==> src/rtl/inert_fusion_pkg.sv <==
// inert_pkg: shared definitions for the inertial fusion block.
//   fuse_state_t          - UNCAL / CAL / RUN state encoding
//   ACC_SCALE, ACC_SHIFT  - accelerometer-to-angle scale (x327 >>> 12)
//   DEF_INT_SHIFT         - default integrator-to-angle right shift
//   DEF_CAL_LOG2          - default log2 of the calibration window length
//   DEF_FUSION_STEP       - default per-sample accelerometer correction
// The sensor interface instantiation uses the same DEF_* values.
package inert_pkg;

  typedef enum logic [1:0] {
    UNCAL = 2'd0,
    CAL   = 2'd1,
    RUN   = 2'd2
  } fuse_state_t;

  localparam int ACC_SCALE       = 327;
  localparam int ACC_SHIFT       = 12;
  localparam int DEF_INT_SHIFT   = 11;
  localparam int DEF_CAL_LOG2    = 11;
  localparam int DEF_FUSION_STEP = 512;

endpackage

==> src/rtl/inert_fusion_axis.sv <==
// inert_axis: one axis of gyro bias removal and angle integration.
// Ports:
//   clk, rst_n   - clock, asynchronous active-low reset
//   clr_i        - clear bias accumulator and integrator
//   acc_en_i     - add sign-extended rate to the bias accumulator
//   latch_i      - latch offset = (accumulator incl. this sample) >>> CAL_LOG2
//   int_en_i     - integrate: int <= int - sext(rt - off) + corr
//   rt_i         - signed angular rate
//   corr_i       - signed integrator correction (zero when fusion is off)
//   angle_o      - signed angle, integrator >>> INT_SHIFT, low 16 bits
module inert_axis
  import inert_pkg::*;
#(
  parameter int INT_SHIFT = DEF_INT_SHIFT,
  parameter int CAL_LOG2  = DEF_CAL_LOG2
) (
  input  logic                           clk,
  input  logic                           rst_n,
  input  logic                           clr_i,
  input  logic                           acc_en_i,
  input  logic                           latch_i,
  input  logic                           int_en_i,
  input  logic signed [15:0]             rt_i,
  input  logic signed [16+INT_SHIFT:0]   corr_i,
  output logic signed [15:0]             angle_o
);

  localparam int ACC_W = 16 + CAL_LOG2;
  localparam int INT_W = 16 + INT_SHIFT + 1;

  logic signed [ACC_W-1:0] acc_q, acc_d, acc_sum_s;
  logic        [15:0]      off_q, off_d, comp_s;
  logic signed [INT_W-1:0] int_q, int_d, int_upd_s;

  // The final calibration sample is folded in before the offset is taken,
  // so the latch uses the post-accumulate sum rather than acc_q.
  assign acc_sum_s = acc_q + {{(ACC_W-16){rt_i[15]}}, rt_i};
  assign comp_s    = rt_i - off_q;
  assign int_upd_s = int_q - {{(INT_W-16){comp_s[15]}}, comp_s} + corr_i;

  // Next-state for accumulator, offset and integrator.
  always_comb begin
    acc_d = acc_q;
    off_d = off_q;
    int_d = int_q;
    if (clr_i) begin
      acc_d = '0;
      int_d = '0;
    end else begin
      if (acc_en_i) begin
        acc_d = acc_sum_s;
      end else begin
        acc_d = acc_q;
      end
      if (latch_i) begin
        off_d = acc_sum_s[CAL_LOG2 +: 16];
      end else begin
        off_d = off_q;
      end
      if (int_en_i) begin
        int_d = int_upd_s;
      end else begin
        int_d = int_q;
      end
    end
  end

  // Axis state registers.
  always_ff @(posedge clk or negedge rst_n) begin
    if (!rst_n) begin
      acc_q <= '0;
      off_q <= '0;
      int_q <= '0;
    end else begin
      acc_q <= acc_d;
      off_q <= off_d;
      int_q <= int_d;
    end
  end

  assign angle_o = int_q[INT_SHIFT +: 16];

endmodule

==> src/rtl/inert_fusion.sv <==
// inert_fusion: gyro bias calibration and angle integration for pitch,
// roll and yaw, with optional accelerometer pull on pitch/roll.
// Optional feature macro: ACCEL_FUSION_EN (default build: pure integration,
// ax/ay unused, no multipliers).
// Ports:
//   clk, rst_n                  - clock, asynchronous active-low reset
//   strt_cal                    - pulse: (re)start calibration
//   vld                         - pulse: sample inputs valid this cycle
//   ptch_rt, roll_rt, yaw_rt    - signed angular rates
//   ax, ay                      - signed accelerations
//   cal_done                    - registered one-cycle end-of-calibration pulse
//   ptch, roll, yaw             - signed angles from registered integrators
module inert_fusion
  import inert_pkg::*;
#(
  parameter int INT_SHIFT   = DEF_INT_SHIFT,
  parameter int CAL_LOG2    = DEF_CAL_LOG2,
  parameter int FUSION_STEP = DEF_FUSION_STEP
) (
  input  logic               clk,
  input  logic               rst_n,
  input  logic               strt_cal,
  input  logic               vld,
  input  logic signed [15:0] ptch_rt,
  input  logic signed [15:0] roll_rt,
  input  logic signed [15:0] yaw_rt,
  input  logic signed [15:0] ax,
  input  logic signed [15:0] ay,
  output logic               cal_done,
  output logic signed [15:0] ptch,
  output logic signed [15:0] roll,
  output logic signed [15:0] yaw
);

  localparam int INT_W = 16 + INT_SHIFT + 1;
  localparam logic [CAL_LOG2:0] CNT_LAST = {1'b0, {CAL_LOG2{1'b1}}};
  localparam logic [CAL_LOG2:0] CNT_ONE  = {{CAL_LOG2{1'b0}}, 1'b1};

  fuse_state_t         state_q, state_d;
  logic [CAL_LOG2:0]   cnt_q, cnt_d;
  logic                cal_done_q, cal_done_d;
  logic                clr_s, acc_en_s, latch_s, int_en_s;
  logic signed [INT_W-1:0] ptch_corr_s, roll_corr_s, yaw_corr_s;

  // FSM next state and per-axis enables; strt_cal overrides everything.
  always_comb begin
    state_d    = state_q;
    cnt_d      = cnt_q;
    cal_done_d = 1'b0;
    clr_s      = 1'b0;
    acc_en_s   = 1'b0;
    latch_s    = 1'b0;
    int_en_s   = 1'b0;
    if (strt_cal) begin
      state_d = CAL;
      cnt_d   = '0;
      clr_s   = 1'b1;
    end else begin
      case (state_q)
        UNCAL: begin
          state_d = UNCAL;
        end
        CAL: begin
          if (vld) begin
            acc_en_s = 1'b1;
            cnt_d    = cnt_q + CNT_ONE;
            if (cnt_q == CNT_LAST) begin
              latch_s    = 1'b1;
              cal_done_d = 1'b1;
              state_d    = RUN;
            end else begin
              state_d = CAL;
            end
          end else begin
            state_d = CAL;
          end
        end
        RUN: begin
          if (vld) begin
            int_en_s = 1'b1;
          end else begin
            int_en_s = 1'b0;
          end
        end
        default: begin
          state_d = UNCAL;
        end
      endcase
    end
  end

  // FSM, sample counter and cal_done registers.
  always_ff @(posedge clk or negedge rst_n) begin
    if (!rst_n) begin
      state_q    <= UNCAL;
      cnt_q      <= '0;
      cal_done_q <= 1'b0;
    end else begin
      state_q    <= state_d;
      cnt_q      <= cnt_d;
      cal_done_q <= cal_done_d;
    end
  end

  assign cal_done = cal_done_q;

`ifdef ACCEL_FUSION_EN
  logic signed [31:0] ptch_prod_s, roll_prod_s;
  logic signed [15:0] ptch_acc_s, roll_acc_s;

  // Pitch follows ay and roll follows ax; slicing at ACC_SHIFT is the
  // arithmetic shift truncated to 16 bits.
  assign ptch_prod_s = 32'(ay) * 32'(ACC_SCALE);
  assign roll_prod_s = 32'(ax) * 32'(ACC_SCALE);
  assign ptch_acc_s  = ptch_prod_s[ACC_SHIFT +: 16];
  assign roll_acc_s  = roll_prod_s[ACC_SHIFT +: 16];

  // Bang-bang correction toward the accelerometer angle.
  always_comb begin
    ptch_corr_s = '0;
    roll_corr_s = '0;
    if (ptch_acc_s > ptch) begin
      ptch_corr_s = INT_W'(FUSION_STEP);
    end else if (ptch_acc_s < ptch) begin
      ptch_corr_s = -INT_W'(FUSION_STEP);
    end else begin
      ptch_corr_s = '0;
    end
    if (roll_acc_s > roll) begin
      roll_corr_s = INT_W'(FUSION_STEP);
    end else if (roll_acc_s < roll) begin
      roll_corr_s = -INT_W'(FUSION_STEP);
    end else begin
      roll_corr_s = '0;
    end
  end
`else
  logic unused_accel_s;
  assign unused_accel_s = ^{ax, ay};
  assign ptch_corr_s    = '0;
  assign roll_corr_s    = '0;
`endif
  assign yaw_corr_s = '0;

  inert_axis #(.INT_SHIFT(INT_SHIFT), .CAL_LOG2(CAL_LOG2)) u_ptch (
    .clk(clk), .rst_n(rst_n), .clr_i(clr_s), .acc_en_i(acc_en_s),
    .latch_i(latch_s), .int_en_i(int_en_s), .rt_i(ptch_rt),
    .corr_i(ptch_corr_s), .angle_o(ptch)
  );

  inert_axis #(.INT_SHIFT(INT_SHIFT), .CAL_LOG2(CAL_LOG2)) u_roll (
    .clk(clk), .rst_n(rst_n), .clr_i(clr_s), .acc_en_i(acc_en_s),
    .latch_i(latch_s), .int_en_i(int_en_s), .rt_i(roll_rt),
    .corr_i(roll_corr_s), .angle_o(roll)
  );

  inert_axis #(.INT_SHIFT(INT_SHIFT), .CAL_LOG2(CAL_LOG2)) u_yaw (
    .clk(clk), .rst_n(rst_n), .clr_i(clr_s), .acc_en_i(acc_en_s),
    .latch_i(latch_s), .int_en_i(int_en_s), .rt_i(yaw_rt),
    .corr_i(yaw_corr_s), .angle_o(yaw)
  );

endmodule

==> config.mk <==
export PLATFORM = ihp-sg13g2
export DESIGN_NAME = inert_fusion
export DESIGN_NICKNAME = d
export VERILOG_FILES = /design/src/rtl/inert_fusion_pkg.sv /design/src/rtl/inert_fusion_axis.sv /design/src/rtl/inert_fusion.sv
export SDC_FILE = /design/constraint.sdc
export NUM_CORES = 1
export LEC_CHECK = 0
export ABC_AREA = 1
export BUFFER_PORTS_ARGS = -buffer_cell sg13g2_buf_2
export CAP_MARGIN = 0
export CORE_MARGIN = 20
export CORE_UTILIZATION = 40
export CTS_CLUSTER_DIAMETER = 50
export DETAILED_ROUTE_END_ITERATION = 6
export MAX_ROUTING_LAYER = Metal4
export SLEW_MARGIN = 20
export SYNTH_ARGS = -nofsm -noshare
export SYNTH_HDL_FRONTEND = slang
export SYNTH_SLANG_ARGS = --single-unit
==> constraint.sdc <==
create_clock -name clk -period 3.2 [get_ports clk]
set_input_delay 0.16 -clock clk [delete_from_list [all_inputs] [get_ports clk]]
set_output_delay 0.16 -clock clk [all_outputs]
set_load 0.1 [all_outputs]
==> Yosys cells after proc, flatten, opt, wreduce, memory -nomap -nowiden <==
Cells that the tools add are included.
{ "op_classes": {"addsub": 10, "n_mul": 0, "div_mod_pow": 0, "magnitude_cmp": 0, "eq_ne": 4, "n_shift": 0, "muxes": 29, "bitwise_logic": 1, "n_reduce_logical": 6} }
{ "ops": {"columns": ["operator", "count"], "rows": [
  ["28-bit two-way mux", 6],
  ["27-bit two-way mux", 6],
  ["28-bit subtractor", 3],
  ["27-bit adder", 3],
  ["16-bit subtractor", 3],
  ["12-bit two-way mux", 3],
  ["12-bit by 1-bit adder with 12-bit output, second input constant", 1],
  ["12-bit by 11-bit equality test with 1-bit output, second input constant", 1],
  ["1-bit two-way mux", 10],
  ["2-bit nonzero test", 4],
  ["2-bit two-way mux", 3],
  ["2-bit case mux with 2 select lines", 1],
  ["2-bit AND reduction", 2],
  ["2-bit by 1-bit equality test with 1-bit output, second input constant", 1],
  ["2-bit equality test, second input constant", 1],
  ["2-bit inequality test, second input constant", 1],
  ["1-bit NOT", 1]
]} }
{ "totals": {"register_bits": 228, "latchBits": 0, "mem_bits_rw": 0, "romBits": 0, "in_bits": 84, "out_inout_bits": 49, "wordCells": 62, "mem_count": 0} }

==> Logic depth before layout (Yosys ltp) <==
{ "logic_depth": {"word_depth": 6, "ltp_mapped": 41, "depth_no_buf": 41} }

==> Hierarchy <==
From an unflattened synthesis, not the netlist that was laid out.
{ "hier_totals": {"cells_unflattened": 3009, "area_unflattened_um2": 35184.7} }
{ "modules_own_cells": {"columns": ["module", "n_inst", "cells_each", "area_each_um2", "seq_area_each_um2"], "rows": [
  ["inert_axis", 3, 973, 11281.9, 3429.2],
  ["inert_fusion", 1, 90, 1339.0, 734.8]
]} }

==> Worst setup path after synthesis <==
OpenSTA, ideal clock, no wires.
{ "synth_path": {"kind": "input to register", "from": "input ptch_rt[2]", "to": "register u_ptch.int_q[25]", "setup_time_ns": 0.127, "arrival_time_ns": 2.561, "t_required_ns": 3.073, "slack_ns": 0.513, "stages": 35, "path_buffers": 3, "cell_sequence": "buf_4 > xnor2_1 > nand2_2 > nand2_2 > nand2_2 > nand3_1 > nand3_1 > nand2_2 > nand3_1 > nand2_2 > nand3_1 > buf_4 > nand2_2 > nand3_1 > nand2_2 > nand3_1 > nand2_2 > nand2_1 > nand2b_1 > nand2_2 > buf_8 > xnor2_1 > nand4_1 > nand2_2 > nand3_1 > nand2_2 > nand2_1 > nand2_2 > nand2_2 > nand2_2 > nand2_2 > and2_1 > nand2_1 > nand2_1 > o21ai_1"} }
{ "synth_between": {"elab_chain_cells": 4} }
{ "synth_rtl": {"columns": ["element", "line", "text"], "rows": [
  ["from (decl)", "inert_fusion.sv:24", "input logic signed [15:0] ptch_rt,"],
  ["16-bit subtractor", "inert_fusion_axis.sv:38", "assign comp_s = rt_i - off_q;"],
  ["28-bit subtractor", "inert_fusion_axis.sv:39", "assign int_upd_s = int_q - {{(INT_W-16){comp_s[15]}}, comp_s} + corr_i;"],
  ["28-bit two-way mux", "inert_fusion_axis.sv:60", "if (int_en_i) begin"],
  ["28-bit two-way mux", "inert_fusion_axis.sv:46", "if (clr_i) begin"],
  ["to (signal assigned)", "inert_fusion_axis.sv:77", "int_q <= int_d;"],
  ["to (decl)", "inert_fusion_axis.sv:33", "logic signed [INT_W-1:0] int_q, int_d, int_upd_s;"]
]} }
No other way between the ends. The select of a mux whose other input is x is not followed.
A chain may end at the register's enable or synchronous reset.

==> Worst setup path in the final report <==
{ "layout_path": {"from": "register u_ptch.acc_q[1]", "to": "register u_ptch.acc_q[9]"} }
{ "layout_between": {"elab_chain_cells": 3} }
{ "layout_rtl": {"columns": ["element", "line", "text"], "rows": [
  ["from (decl)", "inert_fusion_axis.sv:31", "logic signed [ACC_W-1:0] acc_q, acc_d, acc_sum_s;"],
  ["from (signal assigned)", "inert_fusion_axis.sv:71", "acc_q <= '0;"],
  ["from (signal assigned)", "inert_fusion_axis.sv:75", "acc_q <= acc_d;"],
  ["27-bit adder", "inert_fusion_axis.sv:37", "assign acc_sum_s = acc_q + {{(ACC_W-16){rt_i[15]}}, rt_i};"],
  ["27-bit two-way mux", "inert_fusion_axis.sv:50", "if (acc_en_i) begin"],
  ["27-bit two-way mux", "inert_fusion_axis.sv:46", null]
]} }
No other way between the ends. The select of a mux whose other input is x is not followed.

==> summary.txt <==
Power
  • VDD IR-drop max: about 4800 uV
  • Power Total: between 9 and 10 mW
  • Cell Int Power: 7.27 mW
  • Leakage power: between 2000 and 3000 nW
  • PwrDens: between 200 and 300 mW/mm^2
  • Reg power frac: between 40% and 50%
  • Psw: 1.96 mW
  • Comb pwr share: ~13%
  • Clock group share of total power: between 40% and 50%
  • Switching share of total power: about a fifth

GRT
  • Gr usage total: 10.6%
  • Routing usage on Metal2: about 18%
  • Global-route wire length before repair: 94200 um
  • Total congestion overflow: 0
  • Metal3 Use GR: between 10% and 20%
  • GRT busiest layer: Metal2
  • Initial antenna violation count: 0
  • Largest net degree at the start of global routing: 9
  • GR Util Metal4: less than 1%
  • Vias in the first global route: between 15000 and 20000

Synthesis
  • Sequential fraction of the synthesis area: roughly 36%
  • Synth top area cells: dfrbpq_1, nand2_1, o21ai_1
  • Syn Area/Cell: 12.3 um^2
  • Post-synthesis instance total: roughly 2500
  • Warnings from Yosys: 1
  • Yosys top cell area share: between 30% and 40%
  • Synth top cells by count: nand2_1, inv_1, o21ai_1
  • Mapped Nets: about 2600
  • Ys flop type: dfrbpq_1
  • Area leader, netlist: dfrbpq_1
  • Top-count cell post-synth: nand2_1
  • Post-Syn Area: slightly above 0.03 mm^2
  • Netlist cell types: 35
  • Synthesized flop and latch total: between 200 and 250

Timing
  • Setup violators final: 2
  • Final Max Tran Viols: 0
  • RSZ-0062 raised after global routing: yes
  • Setup_tns: -0.237 ns
  • Relative slew slack: between 80% and 90%
  • Final clock period utilization by the worst path: 104%
  • Setup WS post-layout: -0.142 ns
  • Final hold violation count: 0
  • Pins over their fanout limit: 0
  • Hold WS: approximately 0.06 ns
  • Fmax: around 300 MHz
  • Skew final: 0.0156 ns
  • Slew @ Worst Pin: 0.468 ns
  • Min Tclk post-route: 3.34 ns

Hold path
  • Min-delay worst type: in -> reg
  • Hold Path End: u_roll.acc_q[0]$_DFFE_PN0P_
  • Worst hold start: roll_rt[0]
  • Hold path depth: 3

Routing
  • Iteration-0 DRC Markers: 862
  • Drt total wl: ~63000 um
  • Number of remaining DRC errors: 0
  • Total vias in the final route: about 16000
  • Vias/cell: about 5.8
  • First-pass detailed-route iteration total: 5
  • Post-route ant nets: 0
  • Average wire per standard cell: approximately 23 um

Critical path
  • Worst Path Arrival: ~3.5 ns
  • Crit path kind: reg -> reg
  • Critical path required time: between 3 and 4 ns
  • Crit path top cell by count: buf_1
  • Bufs and invs on worst path: 22
  • CP max-delay cell: dfrbpq_2
  • R2r setup slk: -0.14 ns
  • Crit-path max cell delay: 0.18 ns
  • Worst Reg-to-Reg Cells: 37
  • RR Startpoint: u_ptch.acc_q[1]$_DFFE_PN0P_
  • Critical-path maximum fanout: 3
  • Startpoint class of the critical path: flop
  • Worst path top cell family by delay: buffers and inverters
  • Crit. End Element: flop
  • Worst reg2reg path endpoint: u_ptch.acc_q[9]$_DFFE_PN0P_

Finish
  • Reg area: between 0.01 and 0.015 mm^2
  • Final core occ: a little under half
  • Fraction of final layout cells with drive strength greater than 1: between 10% and 20%
  • Final instance area: approximately 0.035 mm^2
  • Area Overhead vs Synth: 15.8%
  • Fin cells: 2812
  • Antenna cells: 0
  • Area of the multi-input gates: 0.0164 mm^2
  • Fillers: about 4500
  • Fin nets: about 2900

Floorplanning
  • Row count: ~70
  • Die height: 317 um
  • Initial Util: around two fifths
  • # IOs: 133
  • N_taps: 0
  • Die ar.: around 0.1 mm^2
  • Core Region: 0.0752 mm^2
  • Die width: ~320 um

Clock network
  • Clock root buffer: buf_8
  • TritonCTS buffer count: 54
  • CTS tree: done
  • Clk sink count: 225
  • H-tree levels: 3
  • Clock slew at reported path FFs: 0.03 ns
  • Max Root-Sink Buffers: 3
  • Worst-Skew Late Latency: approximately 0.33 ns

Placed design
  • # placed instances: approximately 2600
  • Routability cong.: between 0.5 and 0.6
  • Placed cell areas: 0.0310 mm^2
  • Port bufs: 100
  • Final HPWL DP: just under 50000 um
  • Pre-CTS setup slack: -0.000254 ns

Status
  • Outcome: finished with violations
  • Failing checks: setup timing

Job
  • Max_cap viols: 0
## cell type report
class	instances	area share, %
timing repair buffer	391	8.81
sequential	225	31.1
clock inverter	20	0.440
inverter	343	5.42
multi-input combinational	1761	46.2
clock buffer	72	8.04
## routing by layer
layer	share of wire, %	routed length [um]	vias up
Metal5	0	0	-
Metal4	4.0	2530	0
Metal1	-	-	8563
Metal2	51	32400	7223
Metal3	45	28400	432
## worst max-delay path by stage
stage | cells past startpoint | endpoint | startpoint
final | 37 | u_ptch.acc_q[9]$_DFFE_PN0P_ | u_ptch.acc_q[1]$_DFFE_PN0P_
after global routing | 37 | u_ptch.acc_q[9]$_DFFE_PN0P_ | u_ptch.acc_q[1]$_DFFE_PN0P_
after CTS | 35 | u_ptch.int_q[25]$_DFFE_PN0P_ | u_ptch.off_q[1]$_DFFE_PN0P_
after detailed placement | 35 | u_ptch.int_q[25]$_DFFE_PN0P_ | ptch_rt[1]
after global placement | 37 | u_ptch.int_q[25]$_DFFE_PN0P_ | ptch_rt[0]
after floorplan | 35 | u_ptch.int_q[25]$_DFFE_PN0P_ | ptch_rt[2]
## flip-flops by register name (all words and copies together) (netlist names)
signal	cells
u_ptch.acc_q	27
u_ptch.int_q	27
u_roll.acc_q	27
u_roll.int_q	27
u_yaw.acc_q	27
u_yaw.int_q	27
u_ptch.off_q	16
u_roll.off_q	16
u_yaw.off_q	16
cnt_q	12
state_q	2
cal_done	1
## layout by cell type, fill, tap and decap left out, types with 15 or more instances in the layout
master,Yosys,final
a21oi_1,122,118
nand2_2,95,131
o21ai_1,282,282
buf_2,4,110
dfrbpq_1,225,218
a21oi_2,11,15
nor2b_1,36,36
xor2_1,48,48
xnor2_1,109,109
nand3_1,181,181
buf_1,133,274
buf_16,2,53
inv_1,334,339
nand3b_1,22,22
nand2_1,485,449
buf_8,11,23
nand2b_1,92,89
nor2_1,193,184
and2_1,18,16
## power by group through the flow
stage / sequential [mW] / combinational, mW / clock [mW]
floorplan: 4.02 / 0.844 / 0
global placement: 4.05 / 1.02 / 0
detailed placement: 4.06 / 1.05 / 0
CTS: 4.03 / 1.06 / 4.05
global route: 4.04 / 1.30 / 4.18
finish: 4.03 / 1.17 / 4.03
## what timing repair did
action | in CTS | in global routing
gates resized for setup | 0 | 75
endpoints found under the hold margin | 2 | 0
endpoints found under the setup margin | 0 | 42
setup buffers | 0 | 165
hold buffers | 1 | 0
## cells by family after synthesis
kind of cell	synth area share, %
AO/OA/AOI/OAI	13.2
multiplexers	0.830
XOR/XNOR	7.44
buffers and inverters	11.2
AND/OR/NAND/NOR	31.4
flip-flops	36.0
## tightest hold or removal path, stage by stage
cell,delay [ns]
buf_2,0.08
a21oi_1,0.08
nor2_1,0.03
Power figures use the tool's default switching activity.
